==> src/rtl/udp_rx_portmux_pkg.sv <==
// udp_rx_portmux_pkg
//   Constants and types shared by the UDP receive port demultiplexer:
//   protocol number, UDP header length, input metadata bit positions,
//   receive FSM state encoding and the header verdict type.
package udp_rx_portmux_pkg;

    localparam logic [7:0]  IP_PROTO_UDP = 8'd17;
    localparam logic [15:0] UDP_HDR_LEN  = 16'd8;

    // Bit positions inside s_axis_ip_user
    localparam int unsigned USER_IPLEN_HI = 55;
    localparam int unsigned USER_IPLEN_LO = 40;
    localparam int unsigned USER_PROTO_HI = 36;
    localparam int unsigned USER_PROTO_LO = 29;

    typedef enum logic [1:0] {
        ST_IDLE = 2'd0,
        ST_FWD  = 2'd1,
        ST_DROP = 2'd2
    } rx_state_t;

    typedef enum logic [1:0] {
        VERDICT_OK    = 2'd0,
        VERDICT_PROTO = 2'd1,
        VERDICT_LEN   = 2'd2,
        VERDICT_PORT  = 2'd3
    } verdict_t;

endpackage

==> src/rtl/udp_rx_portmux_port_table.sv <==
// udp_port_table
//   Listening-port table with a single write port and a combinational
//   lookup. Entry 0 resets to {P_DEFAULT_PORT, enabled}; all other entries
//   reset disabled. Writes to indices >= P_PORT_NUM are ignored. When
//   several enabled entries match, the lowest index is reported.
// Ports:
//   i_clk, i_rst_n   clock, asynchronous active-low reset
//   i_wr_en          write strobe
//   i_wr_idx         entry index (4 bits)
//   i_wr_num         UDP port number to store
//   i_wr_ena         entry enable to store
//   i_lookup_port    port number to match
//   o_hit            an enabled entry matched
//   o_idx            index of the lowest matching entry
module udp_port_table #(
    parameter int unsigned P_PORT_NUM     = 4,
    parameter logic [15:0] P_DEFAULT_PORT = 16'h0808
) (
    input  logic        i_clk,
    input  logic        i_rst_n,
    input  logic        i_wr_en,
    input  logic [3:0]  i_wr_idx,
    input  logic [15:0] i_wr_num,
    input  logic        i_wr_ena,
    input  logic [15:0] i_lookup_port,
    output logic        o_hit,
    output logic [3:0]  o_idx
);

    logic [15:0] port_num [P_PORT_NUM];
    logic        port_en  [P_PORT_NUM];

    // Per-entry index compare makes out-of-range writes fall through naturally.
    always_ff @(posedge i_clk or negedge i_rst_n) begin
        if (!i_rst_n) begin
            for (int unsigned i = 0; i < P_PORT_NUM; i++) begin
                port_num[i] <= P_DEFAULT_PORT;
                port_en[i]  <= (i == 0);
            end
        end else begin
            for (int unsigned i = 0; i < P_PORT_NUM; i++) begin
                if (i_wr_en && (i_wr_idx == 4'(i))) begin
                    port_num[i] <= i_wr_num;
                    port_en[i]  <= i_wr_ena;
                end
            end
        end
    end

    // Scan from the highest index down so the lowest match is the last write.
    always_comb begin
        o_hit = 1'b0;
        o_idx = '0;
        for (int unsigned k = 0; k < P_PORT_NUM; k++) begin
            if (port_en[P_PORT_NUM-1-k] && (port_num[P_PORT_NUM-1-k] == i_lookup_port)) begin
                o_hit = 1'b1;
                o_idx = 4'(P_PORT_NUM-1-k);
            end
        end
    end

endmodule

==> src/rtl/udp_rx_portmux.sv <==
// udp_rx_portmux
//   Receives IP payload beats, classifies the UDP header beat against a
//   listening-port table and forwards the UDP payload with a fixed two-cycle
//   latency. Non-UDP, length-error and port-miss datagrams are dropped and
//   counted; counters saturate.
// Ports:
//   i_clk, i_rst_n        clock, asynchronous active-low reset
//   i_port_wr_*           port-table write (strobe, index, number, enable)
//   s_axis_ip_*           input stream (data, user metadata, keep, last, valid)
//   m_axis_user_*         output payload stream (data, user, keep, last, valid)
//   o_cnt_*               accepted / protocol / port / length drop counters
module udp_rx_portmux
    import udp_rx_portmux_pkg::*;
#(
    parameter int unsigned P_PORT_NUM     = 4,
    parameter logic [15:0] P_DEFAULT_PORT = 16'h0808,
    parameter int unsigned P_CNT_W        = 32
) (
    input  logic               i_clk,
    input  logic               i_rst_n,
    input  logic               i_port_wr_en,
    input  logic [3:0]         i_port_wr_idx,
    input  logic [15:0]        i_port_wr_num,
    input  logic               i_port_wr_ena,
    input  logic [63:0]        s_axis_ip_data,
    input  logic [55:0]        s_axis_ip_user,
    input  logic [7:0]         s_axis_ip_keep,
    input  logic               s_axis_ip_last,
    input  logic               s_axis_ip_valid,
    output logic [63:0]        m_axis_user_data,
    output logic [31:0]        m_axis_user_user,
    output logic [7:0]         m_axis_user_keep,
    output logic               m_axis_user_last,
    output logic               m_axis_user_valid,
    output logic [P_CNT_W-1:0] o_cnt_ok,
    output logic [P_CNT_W-1:0] o_cnt_drop_proto,
    output logic [P_CNT_W-1:0] o_cnt_drop_port,
    output logic [P_CNT_W-1:0] o_cnt_drop_len
);

    localparam logic [P_CNT_W-1:0] CNT_ONE = {{(P_CNT_W-1){1'b0}}, 1'b1};

    rx_state_t   state;
    rx_state_t   st_eff;
    logic        resync;
    verdict_t    verdict;
    logic        tbl_hit;
    logic [3:0]  tbl_idx;
    logic [15:0] hdr_dst;
    logic [15:0] hdr_udp_len;
    logic [15:0] hdr_ip_len;
    logic [7:0]  hdr_proto;
    logic [31:0] hdr_user;

    logic        s1_valid;
    logic [63:0] s1_data;
    logic [7:0]  s1_keep;
    logic        s1_last;
    logic [31:0] s1_user;

    logic        unused_user_bits;

    assign hdr_dst     = s_axis_ip_data[47:32];
    assign hdr_udp_len = s_axis_ip_data[31:16];
    assign hdr_ip_len  = s_axis_ip_user[USER_IPLEN_HI:USER_IPLEN_LO];
    assign hdr_proto   = s_axis_ip_user[USER_PROTO_HI:USER_PROTO_LO];
    assign unused_user_bits = ^{s_axis_ip_user[39:37], s_axis_ip_user[28:0]};

    udp_port_table #(
        .P_PORT_NUM     (P_PORT_NUM),
        .P_DEFAULT_PORT (P_DEFAULT_PORT)
    ) u_port_table (
        .i_clk         (i_clk),
        .i_rst_n       (i_rst_n),
        .i_wr_en       (i_port_wr_en),
        .i_wr_idx      (i_port_wr_idx),
        .i_wr_num      (i_port_wr_num),
        .i_wr_ena      (i_port_wr_ena),
        .i_lookup_port (hdr_dst),
        .o_hit         (tbl_hit),
        .o_idx         (tbl_idx)
    );

    // First cycle after reset: a valid non-last beat is mid-packet, so
    // treat it as if we were already dropping that packet.
    always_comb begin
        st_eff = state;
        if (resync) begin
            st_eff = (s_axis_ip_valid && !s_axis_ip_last) ? ST_DROP : ST_IDLE;
        end
    end

    always_comb begin
        verdict = VERDICT_OK;
        if (hdr_proto != IP_PROTO_UDP) begin
            verdict = VERDICT_PROTO;
        end else if ((hdr_udp_len < UDP_HDR_LEN) || (hdr_udp_len != hdr_ip_len)) begin
            verdict = VERDICT_LEN;
        end else if (!tbl_hit) begin
            verdict = VERDICT_PORT;
        end
    end

    always_ff @(posedge i_clk or negedge i_rst_n) begin
        if (!i_rst_n) begin
            state             <= ST_IDLE;
            resync            <= 1'b1;
            hdr_user          <= '0;
            s1_valid          <= 1'b0;
            s1_data           <= '0;
            s1_keep           <= '1;
            s1_last           <= 1'b0;
            s1_user           <= '0;
            m_axis_user_valid <= 1'b0;
            m_axis_user_data  <= '0;
            m_axis_user_keep  <= '1;
            m_axis_user_last  <= 1'b0;
            m_axis_user_user  <= '0;
            o_cnt_ok          <= '0;
            o_cnt_drop_proto  <= '0;
            o_cnt_drop_port   <= '0;
            o_cnt_drop_len    <= '0;
        end else begin
            resync   <= 1'b0;
            s1_valid <= 1'b0;

            case (st_eff)
                ST_IDLE: begin
                    state <= ST_IDLE;
                    if (s_axis_ip_valid) begin
                        case (verdict)
                            VERDICT_OK:    if (o_cnt_ok != '1)         o_cnt_ok         <= o_cnt_ok + CNT_ONE;
                            VERDICT_PROTO: if (o_cnt_drop_proto != '1) o_cnt_drop_proto <= o_cnt_drop_proto + CNT_ONE;
                            VERDICT_LEN:   if (o_cnt_drop_len != '1)   o_cnt_drop_len   <= o_cnt_drop_len + CNT_ONE;
                            default:       if (o_cnt_drop_port != '1)  o_cnt_drop_port  <= o_cnt_drop_port + CNT_ONE;
                        endcase
                        if (verdict == VERDICT_OK) begin
                            hdr_user <= {4'h0, tbl_idx, 8'h00, hdr_udp_len - UDP_HDR_LEN};
                        end
                        if (!s_axis_ip_last) begin
                            state <= (verdict == VERDICT_OK) ? ST_FWD : ST_DROP;
                        end
                    end
                end
                ST_FWD: begin
                    state <= ST_FWD;
                    if (s_axis_ip_valid) begin
                        s1_valid <= 1'b1;
                        s1_data  <= s_axis_ip_data;
                        s1_keep  <= s_axis_ip_last ? s_axis_ip_keep : 8'hFF;
                        s1_last  <= s_axis_ip_last;
                        s1_user  <= hdr_user;
                        if (s_axis_ip_last) begin
                            state <= ST_IDLE;
                        end
                    end
                end
                default: begin
                    state <= (s_axis_ip_valid && s_axis_ip_last) ? ST_IDLE : ST_DROP;
                end
            endcase

            // User field travels with each beat so a following header cannot
            // change it while the previous packet is still in the pipeline.
            m_axis_user_valid <= s1_valid;
            if (s1_valid) begin
                m_axis_user_data <= s1_data;
                m_axis_user_keep <= s1_keep;
                m_axis_user_last <= s1_last;
                m_axis_user_user <= s1_user;
            end
        end
    end

endmodule

==> config.mk <==
export PLATFORM = asap7
export DESIGN_NAME = udp_rx_portmux
export DESIGN_NICKNAME = d
export VERILOG_FILES = /design/src/rtl/udp_rx_portmux_pkg.sv /design/src/rtl/udp_rx_portmux_port_table.sv /design/src/rtl/udp_rx_portmux.sv
export SDC_FILE = /design/constraint.sdc
export NUM_CORES = 1
export LEC_CHECK = 0
export BUFFER_PORTS_ARGS = -buffer_cell BUFx3_ASAP7_75t_R
export CAP_MARGIN = 20
export CORE_AREA = 1.5 1.5 25.3 25.5
export CORNER = BC
export DETAILED_ROUTE_END_ITERATION = 10
export DIE_AREA = 0 0 26.8 27
export MAX_ROUTING_LAYER = M5
export PLACE_DENSITY_LB_ADDON = 0.25
export SYNTH_ARGS = -nofsm -noshare
export SYNTH_HDL_FRONTEND = slang
export SYNTH_SLANG_ARGS = --single-unit
==> constraint.sdc <==
# times in ps, capacitances in fF
create_clock -name i_clk -period 290 [get_ports i_clk]
set_clock_uncertainty 5 [all_clocks]
set_input_delay 29 -clock i_clk [delete_from_list [all_inputs] [get_ports i_clk]]
set_output_delay 29 -clock i_clk [all_outputs]
set_load 1 [all_outputs]
==> results.cfg <==
[clock_tree]
clkTransAtPathRegs_ps = 18
cts.path.max_buffers = 3
cts_tree = done
numCtsBuffers = 22
htree_num_levels = 1
cts_sinks = 401
insertion_delay_ps = 74
ctsRootBufferMaster = BUFx8

[placed_design]
portBuffers = 341
dp_slack_ps = 5.59
finalWeightedCongestion = 0.661
dpl_cell_area_um2 = 347
dp.cells = 2827
dp_hpwl_mm = 5.03

[global_routing]
grt_usage_pct = 14.6
grt_pass1_vias = 19900
gr-total-overflow = 0
grt_pass1_wl_mm = 10.7
grt_max_degree = 69

[logic_synthesis]
yosys.area.top_type = DFFASRHQNx1
netlist_area_um2 = 291
ys_seq_elements = 401
synth_ff_type = DFFASRHQNx1
async_flop_share_pct = 100
ys_warn_count = 1
avgSynthCellArea_um2 = 0.154
synth_top_area_share_pct = 52.2
synthCells = 1891
synth_area_leaders = DFFASRHQNx1, OA21x2, NAND2x1
ys_types = 41
yosysSeqAreaShare_pct = 52.2

[timing]
rsz0062_at_grt = true
hold_violations = 0
min_period_ps = 288
setup_viol = 0
fin_ws_ps = 2.11
fin_tns_setup_ps = 0
period_share_pct = 99.3
finalMaxSlewViolations = 0
worst_pin_slew_ps = 206
maxSlewHeadroom_pct = 35.7
max_freq_mhz = 3470

[detailed_routing]
firstDrtPassIters = 4
wl_mm = 6.89
drt_iter0_markers = 524
wl_m3_mm = 3.42
routedLengthm2_mm = 2.44
wl_m4_um = 742
drc = 0
ant_nets = 0
wire_per_inst_um = 2.15
dr_total_vias = 21500
viasPerCell = 6.72

[critical_path]
cp-startpoint = o_cnt_ok[5]
end_kind = flop
critPathRequiredTime_ps = 339
crit_arrival_ps = 337
r2r_start = o_cnt_ok[5]
start_kind = flop
cp_max_fo = 4
worst-setup-path-type = reg2reg

[final_layout]
nets = 3160
final_area_um2 = 381
synthToLayoutAreaGrowth_pct = 30.7
drive_gt1_share_pct = 41.1
instances_no_fill = 3198
num_antenna_cells = 0

[floorplanning]
ios = 388
core_area_um2 = 565
die-area_um2 = 724
dieWidth_um = 26.8
die_y_um = 27
initial_core_util_pct = 51.6
rows = 88

[run]
max_cap_viol_count = 0

[min_path]
hold_start = s_axis_ip_keep[2]
hp-class = in2reg

[power]
p_leak_nw = 214
ir_drop_mv = 5.29
power.total_mw = 4.83
p_per_area_mw_per_mm2 = 12700

[outcome]
status = finished clean
[worst max-delay path, stage by stage (launching register included)]
cell         delay, ps
DFFASRHQNx1         44
OR4x1               32
OR4x2               34
OR4x1               32
OR5x1               33
OA211x2             34
BUFx6f              16
AND3x1              16
XNOR2x2             22
[path summary, 6_finish.rpt]
check	cells past startpoint	endpoint	slack [ps]
setup / recovery	8	o_cnt_ok[2]	2
hold / removal	5	s1_keep[2]	2
setup reg to reg	8	o_cnt_ok[2]	2
hold reg to reg	1	o_cnt_drop_len[31]	35
max in group asynchronous	5	resync	146
min in group asynchronous	5	s1_data[44]	13
[synth_stat cells (2+ instances only)]
| cell type | count |
|---|---|
| AND2x2 | 39 |
| AND3x1 | 41 |
| AND4x1 | 19 |
| AND5x1 | 3 |
| AO21x1 | 94 |
| AO221x1 | 2 |
| AOI21x1 | 23 |
| AOI221x1 | 3 |
| AOI22x1 | 3 |
| BUFx2 | 97 |
| BUFx3 | 5 |
| DFFASRHQNx1 | 401 |
| INVx1 | 263 |
| NAND2x1 | 190 |
| NAND3x1 | 4 |
| NOR2x1 | 97 |
| NOR3x1 | 8 |
| OA211x2 | 5 |
| OA21x2 | 170 |
| OA22x2 | 10 |
| OAI21x1 | 23 |
| OAI22x1 | 3 |
| OR2x2 | 25 |
| OR3x1 | 86 |
| OR4x1 | 64 |
| OR4x2 | 2 |
| OR5x1 | 26 |
| XNOR2x1 | 14 |
| XNOR2x2 | 100 |
| XOR2x2 | 60 |
[per-layer routing]
layer  up-vias  global-route usage [%]  part of all wire (%)
M1        7889                       -                     -
M2       11900                    25.7                    35
M3        1419                    23.4                    50
M4         257                    2.96                    11
M5           0                    2.64                   4.2
M6           0                       -                     0
M7           -                       -                     0
[where the power goes]
part	internal, mW	switching (mW)	leakage [nW]
logic	0.703	0.512	158
clock network	0.786	0.755	8.58
registers	1.92	0.154	47.3
total	3.41	1.42	214
[area by class of cell]
cell class | count | area, um2
fillers | 2729 | 184
flip-flops and latches | 401 | 152
multi-input cells | 1121 | 120
repair buffers | 781 | 64.9
tie cells | 416 | 18.2
inverters | 263 | 11.6
clock buffers | 28 | 7.83
well taps | 176 | 5.13
clock inverters | 12 | 1.27
[registers in the layout, summed over array words and instances (netlist names), 2 cells and up]
register and count:
o_cnt_drop_proto 32, o_cnt_drop_port 32, u_port_table.port_en 4, m_axis_user_data 64, o_cnt_ok 32, s1_keep 8, state 2, u_port_table.port_num 64
m_axis_user_keep 8, hdr_user 18, s1_user 18, o_cnt_drop_len 32, m_axis_user_user 18, s1_data 64
[placed cells by master (no fill, tap or decap), types with 2 or more instances in the layout]
cell,instances
NOR2x1,97
BUFx6f,19
XNOR2x1,14
NOR3x1,8
INVx5,3
BUFx12,2
AND2x2,39
OA21x2,170
AO21x1,94
BUFx16f,20
OR5x1,26
AO221x1,2
AOI221x1,3
OAI21x1,23
TIEHIx1,401
XNOR2x2,100
OR4x1,64
INVx4,4
BUFx2,320
AND3x1,41
INVx1,261
OR4x2,2
AOI22x1,3
BUFx8,6
AND5x1,3
OA211x2,5
DFFASRHQNx1,401
TIELOx1,15
XOR2x2,60
OA22x2,10
AND4x1,19
OR3x1,84
OAI22x1,3
INVx3,6
OR3x2,2
NAND3x1,4
BUFx3,441
NAND2x1,190
OR2x2,25
AOI21x1,23
[cells by family after synthesis]
group | after synthesis | synth area share, %
simple gates | 605 | 19.3
flops | 401 | 52.2
buf+inv | 367 | 6.61
compound gates | 342 | 12.3
xor+xnor | 174 | 9.65
other cells | 2 | 0.0300
[what timing repair did]
action / in CTS / in global routing
hold endpoints to repair: 243 / 0
endpoints found under the setup margin: 0 / 10
hold buffers: 319 / 0
gates resized for setup: 0 / 4
setup buffers: 0 / 12
[per-stage QoR]
step                      hold WS (ps)  util (%)
after CTS                       0.0281      67.3
after global routing             0.251      67.5
after floorplan                  -1.79         -
after detailed placement          29.3      61.5
after global placement            29.8      61.5
final                             1.56      67.5
Note: power is estimated with default switching activity, not from simulation.
